<file path="config.mk">
export PLATFORM = asap7
export DESIGN_NAME = sync_fifo_param
export DESIGN_NICKNAME = d
export VERILOG_FILES = /design/src/rtl/sync_fifo_param.sv
export SDC_FILE = /design/constraint.sdc
export NUM_CORES = 1
export LEC_CHECK = 0
export BUFFER_PORTS_ARGS = -buffer_cell BUFx2_ASAP7_75t_R
export CAP_MARGIN = 20
export CORE_MARGIN = 2
export CORE_UTILIZATION = 45
export CORNER = WC
export CTS_CLUSTER_SIZE = 10
export DETAILED_ROUTE_END_ITERATION = 16
export PLACE_DENSITY = 0.69
export SLEW_MARGIN = 20
export SYNTH_ARGS = -nofsm -noshare
export SYNTH_HDL_FRONTEND = slang
export SYNTH_SLANG_ARGS = --single-unit
</file>
<file path="constraint.sdc">
# times in ps, capacitances in fF
create_clock -name clk -period 580 [get_ports clk]
set_clock_uncertainty 20 [all_clocks]
set_input_delay 58 -clock clk [delete_from_list [all_inputs] [get_ports clk]]
set_output_delay 58 -clock clk [all_outputs]
set_load 2 [all_outputs]
</file>
<file path="src/rtl/sync_fifo_param.sv">
// -----------------------------------------------------------------------------
// sync_fifo_param
// Parametrised single-clock FIFO with occupancy count, almost-full/almost-empty
// thresholds, sticky overflow/underflow flags, synchronous flush and an
// optional first-word-fall-through read port.
// Status flags are decoded from the registered count only, so they never
// depend combinationally on wr_en/rd_en.
// -----------------------------------------------------------------------------
module sync_fifo_param #(
   parameter int DATA_W    = 8,
   parameter int DEPTH     = 16,
   parameter int AF_THRESH = DEPTH - 2,
   parameter int AE_THRESH = 2,
   parameter int FWFT      = 0
) (
   input  logic                       clk,
   input  logic                       rst,
   input  logic                       flush,
   input  logic                       wr_en,
   input  logic [DATA_W-1:0]          data_in,
   input  logic                       rd_en,
   output logic [DATA_W-1:0]          data_out,
   output logic                       full,
   output logic                       empty,
   output logic                       almost_full,
   output logic                       almost_empty,
   output logic [$clog2(DEPTH):0]     count,
   output logic                       overflow,
   output logic                       underflow
);

   localparam int AW = $clog2(DEPTH);
   localparam int CW = AW + 1;

   // Storage and state
   logic [DATA_W-1:0] mem_r [DEPTH];
   logic [AW-1:0]     wr_ptr_r;
   logic [AW-1:0]     rd_ptr_r;
   logic [CW-1:0]     count_r;
   logic              overflow_r;
   logic              underflow_r;

   // Decoded status and handshake terms
   logic              empty_s;
   logic              full_s;
   logic              rd_ok_s;
   logic              wr_ok_s;
   logic              wr_rej_s;
   logic              rd_rej_s;
   logic [DATA_W-1:0] head_s;

   // Status decode from the registered count and request acceptance
   always_comb begin
      empty_s  = (count_r == CW'(0));
      full_s   = (count_r == CW'(DEPTH));
      rd_ok_s  = rd_en & ~empty_s;
      // a read in the same cycle frees a slot, so a full FIFO can still accept
      wr_ok_s  = wr_en & (~full_s | rd_ok_s);
      wr_rej_s = wr_en & ~wr_ok_s;
      rd_rej_s = rd_en & ~rd_ok_s;
      head_s   = mem_r[rd_ptr_r];
   end

   // Memory write port; contents are intentionally not reset
   always_ff @(posedge clk) begin
      if (!rst && !flush && wr_ok_s) begin
         mem_r[wr_ptr_r] <= data_in;
      end
   end

   // Write pointer: advances on every accepted write, wraps naturally
   always_ff @(posedge clk or posedge rst) begin
      if (rst) begin
         wr_ptr_r <= AW'(0);
      end else if (flush) begin
         wr_ptr_r <= AW'(0);
      end else if (wr_ok_s) begin
         wr_ptr_r <= wr_ptr_r + AW'(1);
      end else begin
         wr_ptr_r <= wr_ptr_r;
      end
   end

   // Read pointer: advances on every accepted read, wraps naturally
   always_ff @(posedge clk or posedge rst) begin
      if (rst) begin
         rd_ptr_r <= AW'(0);
      end else if (flush) begin
         rd_ptr_r <= AW'(0);
      end else if (rd_ok_s) begin
         rd_ptr_r <= rd_ptr_r + AW'(1);
      end else begin
         rd_ptr_r <= rd_ptr_r;
      end
   end

   // Occupancy: +1 on write only, -1 on read only, otherwise unchanged
   always_ff @(posedge clk or posedge rst) begin
      if (rst) begin
         count_r <= CW'(0);
      end else if (flush) begin
         count_r <= CW'(0);
      end else begin
         case ({wr_ok_s, rd_ok_s})
            2'b10:   count_r <= count_r + CW'(1);
            2'b01:   count_r <= count_r - CW'(1);
            default: count_r <= count_r;
         endcase
      end
   end

   // Sticky error flags; flush discards requests without flagging them
   always_ff @(posedge clk or posedge rst) begin
      if (rst) begin
         overflow_r  <= 1'b0;
         underflow_r <= 1'b0;
      end else if (flush) begin
         overflow_r  <= 1'b0;
         underflow_r <= 1'b0;
      end else begin
         overflow_r  <= overflow_r  | wr_rej_s;
         underflow_r <= underflow_r | rd_rej_s;
      end
   end

   generate
      if (FWFT != 0) begin : g_fwft
         // Head word is presented directly; zero while nothing is stored
         always_comb begin
            if (empty_s) begin
               data_out = DATA_W'(0);
            end else begin
               data_out = head_s;
            end
         end
      end else begin : g_std
         logic [DATA_W-1:0] dout_r;

         // Registered read: capture head on an accepted read, hold otherwise
         always_ff @(posedge clk or posedge rst) begin
            if (rst) begin
               dout_r <= DATA_W'(0);
            end else if (!flush && rd_ok_s) begin
               dout_r <= head_s;
            end else begin
               dout_r <= dout_r;
            end
         end

         // Drive the registered read data onto the port
         always_comb begin
            data_out = dout_r;
         end
      end
   endgenerate

   // Port outputs decoded from registered state
   always_comb begin
      count        = count_r;
      empty        = empty_s;
      full         = full_s;
      almost_full  = (count_r >= CW'(AF_THRESH));
      almost_empty = (count_r <= CW'(AE_THRESH));
      overflow     = overflow_r;
      underflow    = underflow_r;
   end

endmodule

</file>
==> results.toml, run 1 <==
[grt]
grt_max_degree = 68
grt.overflow.total = 0
grtUsageTotal_pct = 6.76
grt_pass1_wl_mm = 3.31
first_global_vias = 6225

[timing]
timing.setup.tns_ps = 0
relSlewSlack_pct = 40.0
post-route-min-period_ps = 528
timing.fmax_ghz = 1.89
worst_pin_slew_ps = 192
finalHoldViolations = 0
maxSlewViolCount = 0
finalSetupViolations = 0
grt_setup_unrepaired = "no"
period_share_pct = 91.1

[final_layout]
fin_util_pct = 49.5
final_area_um2 = 115
syn_to_final_growth_pct = 7.32
most-common-layout-cells = "AO21x1, DFFHQNx1, NOR2x1, AND2x2, BUFx2"
num_antenna_cells = 0
fin_nets = 835
final_common_cell = "AO21x1"
layout-drive-gt1-share_pct = 28.5
fillers = 1226

[setup_path]
critical-path-top-delay-family = "simple AND/OR/NAND/NOR gates"
critPathMostFrequentCell = "FAx1"
timing.rr.start = "count[3]"
rr_endpoint = "count[3]"
reg2regPathDepth = 8
r2r_slack_ps = 52
path_class = "reg -> reg"
crit_path_end = "count[3]"
worstSetupStartpointType = "flip-flop"
worst_setup_path_end_kind = "flip-flop"
cp_cell_sequence = "AND5x2 -> OR3x1 -> FAx1 -> FAx1 -> INVx1 -> XNOR2x2 -> AND3x1 -> OA21x2"
crit_arrival_ps = 608
worstSetupStartpoint = "count[3]"
worst-path-buf-inv = 1
critPathMaxStageDelay_ps = 98
slowest_stage = "DFFASRHQNx1"
worstPathMaxFanout = 6
crit_required_ps = 660
crit_cells = 8

[die]
die_h_um = 19.4
start_util_pct = 46.1
die_x_um = 19.4
num_io_pins = 32
core_area_um2 = 232
num_rows = 56
fp.dieArea_um2 = 377

[placed_design]
port_buffers = 31
place_congestion = 0.559
placed_area_um2 = 108
hpwlAfterDp_mm = 1.36

[clocking]
clkLatencyLatePin_ps = 126
clk_pin_slew_ps = 25
cts_max_level = 4
numClockSinks = 151
clockBufferDepth = 2
cts_tree = "built"
numCtsBuffers = 17
cts_root_buf = "BUFx4"

[synthesis]
netlist_instances = 783
synth_flop_cell = "DFFHQNx1"
ys_seq_elements = 151
synth.distinct_cells = 44
syn_avg_cell_area_um2 = 0.137
synth-async-reset-ratio_pct = 15.2
ys_seq_area_share_pct = 43.0
yosysWarnings = 1
netlist_area_um2 = 107

[job]
cap_violations = 0

[detailed_routing]
ant_nets = 0
vias = 6878
routed_wl_mm = 2.13
wl_per_cell_um = 2.25
drtIter0Drc = 148
viasPerCell = 7.28
first_pass_iters = 4
drcViolationCount = 0

[pwr]
ir_drop_v = 0.00307
power_density_nw_per_um2 = 7250
power.leakage_nw = 1410

[run_status]
status = "completed"

[worst_hold_path]
hold_class = "in -> reg"
## sequential cells by signal, indices dropped and copies added, names as in the netlist
name / flops
count: 5
data_out: 8
mem_r: 128
overflow: 1
rd_ptr_r: 4
underflow: 1
wr_ptr_r: 4
## cells in the mapped netlist, types with 4 or more instances
library cell	count	area (um2)
AO221x1	16	2.33
DFFASRHQNx1	23	8.72
OA33x2	8	1.17
AND5x2	6	1.75
NAND2x1	17	1.49
OR2x2	11	0.962
NOR2x1	121	10.6
INVx1	27	1.18
OA21x2	19	1.94
XNOR2x2	5	0.802
OR3x1	7	0.612
BUFx3	11	0.962
AND4x1	11	1.12
DFFHQNx1	128	37.3
AO21x1	182	15.9
OA211x2	10	1.17
OAI21x1	11	1.28
AO22x1	8	1.05
BUFx2	34	2.48
AND3x1	10	0.875
BUFx4f	4	0.467
AND2x2	67	5.86
BUFx6f	17	2.48
## power breakdown
part	switching [mW]	internal [mW]
registers	0.0275	0.302
clock network	0.101	0.144
logic	0.127	0.130
total	0.255	0.576
## routing by layer
metal  wire, um  GRT usage, %  up-vias
M1            -             -     2723
M2          870          15.9     3831
M3         1040          13.6      296
M4          184          2.06       28
M5           30          1.19        0
M6            0             0        0
M7            0             0        -
## cell families (layout without fill, tap and decap cells)
| family | after synthesis | count (layout) | share of synthesized area, % |
|---|---|---|---|
| compound gates | 259 | 259 | 24.0 |
| xor+xnor | 5 | 5 | 0.749 |
| fa+ha+maj | 2 | 2 | 0.382 |
| buf+inv | 99 | 127 | 8.04 |
| flops | 151 | 151 | 43.0 |
| other cells | 1 | 23 | 0.0409 |
| simple gates | 266 | 266 | 23.7 |
## cell type report
| type | count | area (um2) | share of cell area (%) |
|---|---|---|---|
| multi-input combinational | 532 | 52.3 | 45.6 |
| sequential | 151 | 46.0 | 40.1 |
| timing repair buffer | 66 | 5.15 | 4.48 |
| clock buffer | 22 | 4.77 | 4.15 |
| tap | 112 | 3.27 | 2.84 |
| inverter | 29 | 1.34 | 1.17 |
| tie | 23 | 1.01 | 0.876 |
| clock inverter | 10 | 0.948 | 0.825 |
## worst reg2reg max path, stage delays in order (launching register included)
cell and delay [ps]:
DFFASRHQNx1 98, AND5x2 64, OR3x1 64, FAx1 63, FAx1 56, INVx1 33, XNOR2x2 38, AND3x1 36
OA21x2 32
## how the worst min path moves through the flow
stage,from,endpoint,slack (ps),cells past startpoint
3_3_place_gp,data_out[5],data_out[5],62,1
2_1_floorplan,rst,count[0],48,1
3_5_place_dp,data_out[7],data_out[7],64,1
5_1_grt,data_in[1],mem_r[12][1],2,3
4_1_cts,data_in[1],mem_r[15][1],6,3
6_report,data_in[7],mem_r[5][7],7,3
## timing repair
action                                 CTS  global route
endpoints found under the hold margin  159             0
resized for setup                        0             0
setup buffers                            0             0
hold buffers                            12             0
## metrics by stage
stage,std cells,power [mW],worst slack (ps),hold WS [ps]
global placement,901,0.593,61.3,62.1
CTS,945,0.835,49.4,6.06
detailed placement,901,0.594,50.3,63.9
floorplan,805,0.561,24.6,48.4
global route,945,0.857,30.1,2.03
finish,945,0.832,51.9,7.32
Power figures use the tool's default switching activity.
==> inputs of run 2 (changes only) <==
==> constraint.sdc (replaced) <==
# times in ps, capacitances in fF
create_clock -name clk -period 580 [get_ports clk]
set_clock_uncertainty 20 [all_clocks]
set_input_delay 87 -clock clk [delete_from_list [all_inputs] [get_ports clk]]
set_output_delay 87 -clock clk [all_outputs]
set_load 2 [all_outputs]
==> run 2 against run 1 <==
Wire length decreased by 1.7%. Combinational power about the same. First-iteration DRC count decreased by 11%. Setup slack got worse by 26 ps. Hold slack improved by 1.4 ps. Sequential share of layout area unchanged. Fmax decreased by 4.7%.
==> results.toml, run 2 (synthesis results as in run 1) <==
[detailed_routing]
first_pass_iters = 4
wl_per_cell_um = 2.23
wl_m2_um = 862
routed_wl_mm = 2.09
wl_m4_um = 168
viasPerCell = 7.41
ant_nets = 0
drcViolationCount = 0
route.m3.wl_mm = 1.01
drtIter0Drc = 131
vias = 6940

[final_layout]
largest_register = "mem_r"
num_antenna_cells = 0
most-common-layout-cells = "AO21x1, DFFHQNx1, NOR2x1, AND2x2, BUFx2"
fin_nets = 827
multiInputGateArea_um2 = 52.3
syn_to_final_growth_pct = 7.32
layout-drive-gt1-share_pct = 27.8
regArea_um2 = 46.0
fillers = 1179
largest_reg_flops = 128
final_common_cell = "AO21x1"

[timing]
finalHoldViolations = 0
period_share_pct = 95.5
finalSetupViolations = 0
maxSlewViolCount = 0
timing.setup.tns_ps = 0
worst_pin_slew_ps = 178
relSlewSlack_pct = 44.4
timing.fmax_ghz = 1.81
post-route-min-period_ps = 554
setup_slack_ps = 26.1
grt_setup_unrepaired = "no"

[pwr]
seqPwrFrac_pct = 38.4
p_switching_mw = 0.250
ir_drop_v = 0.00280
p_comb_share_pct = 30.1
internal_power_mw = 0.607
clkPwrFrac_pct = 31.5
power_density_nw_per_um2 = 7470
sw_frac_of_total_pct = 29.1
power.leakage_nw = 1420

[placed_design]
port_buffers = 31
place_congestion = 0.557
hpwlAfterDp_mm = 1.37
place_ws_ps = 50.5

[clocking]
numCtsBuffers = 17
post_cts.repair.setup_buffers = 0
clk_pin_slew_ps = 25
cts_root_buf = "BUFx4"
numClockSinks = 151
cts_tree = "built"
clockBufferDepth = 2
cts_max_level = 4
clkLatencyLatePin_ps = 126
ctsResizeCount = 0

[grt]
grt.overflow.total = 0
grtUsageTotal_pct = 6.67
first_global_vias = 6148
grt_max_degree = 46
grt_pass1_wl_mm = 3.28

[run_status]
status = "completed"

[job]
cap_violations = 0

[die]
num_rows = 56
num_io_pins = 32
die_x_um = 19.4
fp.dieArea_um2 = 377
core_area_um2 = 232
start_util_pct = 46.1
die_h_um = 19.4

[setup_path]
crit_arrival_ps = 447
path_class = "reg -> out"
critPathMostFrequentCell = "BUFx2"
worstPathMaxFanout = 11
critPathMaxStageDelay_ps = 96
worstSetupStartpointType = "flip-flop"
worst-path-buf-inv = 2
worst_setup_path_end_kind = "output pin"
critical-path-top-delay-family = "simple AND/OR/NAND/NOR gates"
slowest_stage = "AND4x2"
crit_required_ps = 473
cp_cell_sequence = "BUFx2 -> AND4x2 -> AND2x2 -> BUFx2"

[worst_hold_path]
hold_class = "in -> reg"
==> run 2: changes by cell type in the layout (fill, tap and decap cells not counted), sizes merged <==
cell,before,now
BUF,88,85
INV,39,34
==> run 2: stage by stage <==
step	hold WS [ps]	instances	total power, mW	util, %	cell area, um2
finish	8.75	937	0.858	49.5	115
global route	6.03	937	0.884	49.5	115
CTS	6.51	937	0.861	49.5	115
detailed placement	62.6	904	0.595	46.7	108
global placement	62.3	904	0.594	46.7	108
floorplan	58.8	805	0.561	-	108
==> run 2: path summary, 6_finish.rpt <==
kind | from | slack, ps | endpoint | cells past startpoint
setup reg to reg | count[2] | 47 | count[3] | 8
hold reg to reg | data_out[6] | 62 | data_out[6] | 1
setup / recovery | count[2] | 26 | full | 4
max in group asynchronous | rst | 471 | data_out[4] | 3
min in group asynchronous | rst | 16 | count[4] | 3
hold / removal | wr_en | 9 | wr_ptr_r[0] | 3
==> run 2: area by class of cell <==
type / count / area share [%]
flip-flops and latches: 151 / 40.1
clock inverters: 5 / 0.368
clock buffers: 27 / 5.26
well taps: 112 / 2.84
tie cells: 23 / 0.876
repair buffers: 58 / 3.83
multi-input cells: 532 / 45.6
inverters: 29 / 1.17
==> run 2: power by group through the flow <==
stage               logic (mW)  registers (mW)  clock network (mW)
finish                   0.258           0.329               0.270
global route             0.272           0.332               0.281
CTS                      0.260           0.329               0.272
detailed placement       0.259           0.336                   0
global placement         0.257           0.337                   0
floorplan                0.227           0.334                   0
==> run 2: timing repair <==
action                                  in CTS  in global routing
hold endpoints to repair                     2                  0
hold buffers                                 1                  0
endpoints found under the setup margin       0                  0
==> run 2: per-layer routing <==
layer / share of wire, % / track usage [%]
M7: 0 / 0
M6: 0 / 0
M5: 2.1 / 1.62
M3: 49 / 13.3
M2: 41 / 15.6
M4: 8.0 / 1.86
==> run 2: worst reg2reg max path, stage by stage, from the launching register on <==
cell,delay (ps)
DFFASRHQNx1,93
AND5x2,76
OR3x1,50
FAx1,54
FAx1,58
INVx1,33
OA211x2,64
AOI211x1,23
OA21x2,36
==> inputs of run 3 (changes only) <==
--- a/config.mk
+++ b/config.mk
@@ -8,11 +8,11 @@
 export BUFFER_PORTS_ARGS = -buffer_cell BUFx2_ASAP7_75t_R
 export CAP_MARGIN = 20
 export CORE_MARGIN = 2
-export CORE_UTILIZATION = 45
+export CORE_UTILIZATION = 62
 export CORNER = WC
 export CTS_CLUSTER_SIZE = 10
 export DETAILED_ROUTE_END_ITERATION = 16
-export PLACE_DENSITY = 0.69
+export PLACE_DENSITY = 0.88
 export SLEW_MARGIN = 20
 export SYNTH_ARGS = -nofsm -noshare
 export SYNTH_HDL_FRONTEND = slang
==> run 3 against run 2 <==
Cell count shrank 1.5%. Flip-flop and latch count is the same. Non-clock buffer count grew 2. Critical path type unchanged. Sequential share of layout area grew 0.21 points. Wire length shrank 3.6%.
==> results.toml, run 3 (synthesis results as in run 1) <==
[run_status]
status = "completed"

[placed_design]
dp.cells = 888
placed_area_um2 = 108
hpwlAfterDp_mm = 1.38
place_ws_ps = 41.8
port_buffers = 31
place_congestion = 0.562

[die]
die_h_um = 17.1
num_rows = 48
fp.dieArea_um2 = 294
core_area_um2 = 169
start_util_pct = 63.2
die_x_um = 17.1
num_io_pins = 32

[final_layout]
layout-drive-gt1-share_pct = 27.9
fin_nets = 829
largest_register = "mem_r"
final_common_cell = "AO21x1"
most-common-layout-cells = "AO21x1, DFFHQNx1, NOR2x1, AND2x2, BUFx2"
final_area_um2 = 114
syn_to_final_growth_pct = 6.76
fin_cells = 923
fin_util_pct = 67.5
largest_reg_flops = 128
num_antenna_cells = 0

[detailed_routing]
route.m3.wl_mm = 1.04
drcViolationCount = 0
ant_nets = 0
viasPerCell = 7.70
wl_m2_um = 694
vias = 7109
wl_per_cell_um = 2.18
drtIter0Drc = 240
wl_m4_um = 252
first_pass_iters = 5
dr.max_layer_used = "M5"
routed_wl_mm = 2.01

[setup_path]
worstSetupStartpointType = "flip-flop"
worstSetupStartpoint = "count[3]"
crit_arrival_ps = 449
crit_required_ps = 473
path_class = "reg -> out"
timing.rr.start = "count[3]"
worstPathMaxFanout = 11
worst_setup_path_end_kind = "output pin"

[pwr]
ir_drop_v = 0.00220
power.leakage_nw = 1400
power_mw = 0.821
power_density_nw_per_um2 = 7180

[worst_hold_path]
hold_class = "in -> reg"
worstHoldStart = "data_in[2]"

[clocking]
numCtsBuffers = 17
cts_max_level = 4
clockBufferDepth = 2
numClockSinks = 151
clk_pin_slew_ps = 28
clkLatencyLatePin_ps = 129
cts_tree = "built"
ctsResizeCount = 0
cts_root_buf = "BUFx4"

[timing]
setup_slack_ps = 24.4
finalHoldViolations = 0
post-route-min-period_ps = 556
period_share_pct = 95.8
relSlewSlack_pct = 45.3
grt_setup_unrepaired = "no"
finalSetupViolations = 0
maxSlewViolCount = 0
fin_hold_ws_ps = 6.80
timing.fmax_ghz = 1.80
worst_pin_slew_ps = 175
timing.setup.tns_ps = 0

[grt]
grtUsageTotal_pct = 8.31
grt_max_degree = 66
grt_pass1_wl_mm = 3.23
first_global_vias = 6542
grt.overflow.total = 0

[job]
cap_violations = 0
## run 3: worst paths after layout
path                               end  slack [ps]  depth (start not counted)
min                        mem_r[5][2]           7                          2
min reg2reg                data_out[4]          62                          1
max in group asynchronous  data_out[1]         473                          3
max reg2reg                   count[3]          36                          8
max                               full          24                          4
min in group asynchronous  rd_ptr_r[0]           9                          3
## run 3: layout make-up
class	count	area, um2
tie cells	23	1.01
fillers	801	55.1
repair buffers	60	4.77
flip-flops and latches	151	46.0
multi-input cells	532	52.3
clock buffers	19	4.01
well taps	96	2.80
inverters	29	1.34
clock inverters	13	1.95
## run 3: routing by layer
layer | GRT usage, % | vias up
M4 | 3.02 | 40
M2 | 17.9 | 3867
M7 | 0 | -
M1 | - | 2711
M3 | 17.5 | 491
M6 | 0 | 0
M5 | 1.81 | 0
## run 3: repair_timing
item	4_1_cts	5_1_grt
setup buffers	0	0
hold endpoints to repair	2	0
hold buffers	1	0
## run 3: report_power, final
group / internal, mW / total (mW) / switching [mW]
Clock: 0.126 / 0.230 / 0.104
Sequential: 0.302 / 0.330 / 0.0278
Combinational: 0.133 / 0.261 / 0.128
Total: 0.560 / 0.821 / 0.259
## run 3: worst max-delay path: stages, from the launching register on
cell         delay [ps]
DFFASRHQNx1          94
BUFx2                53
AND4x2               97
AND2x2               47
BUFx2                31
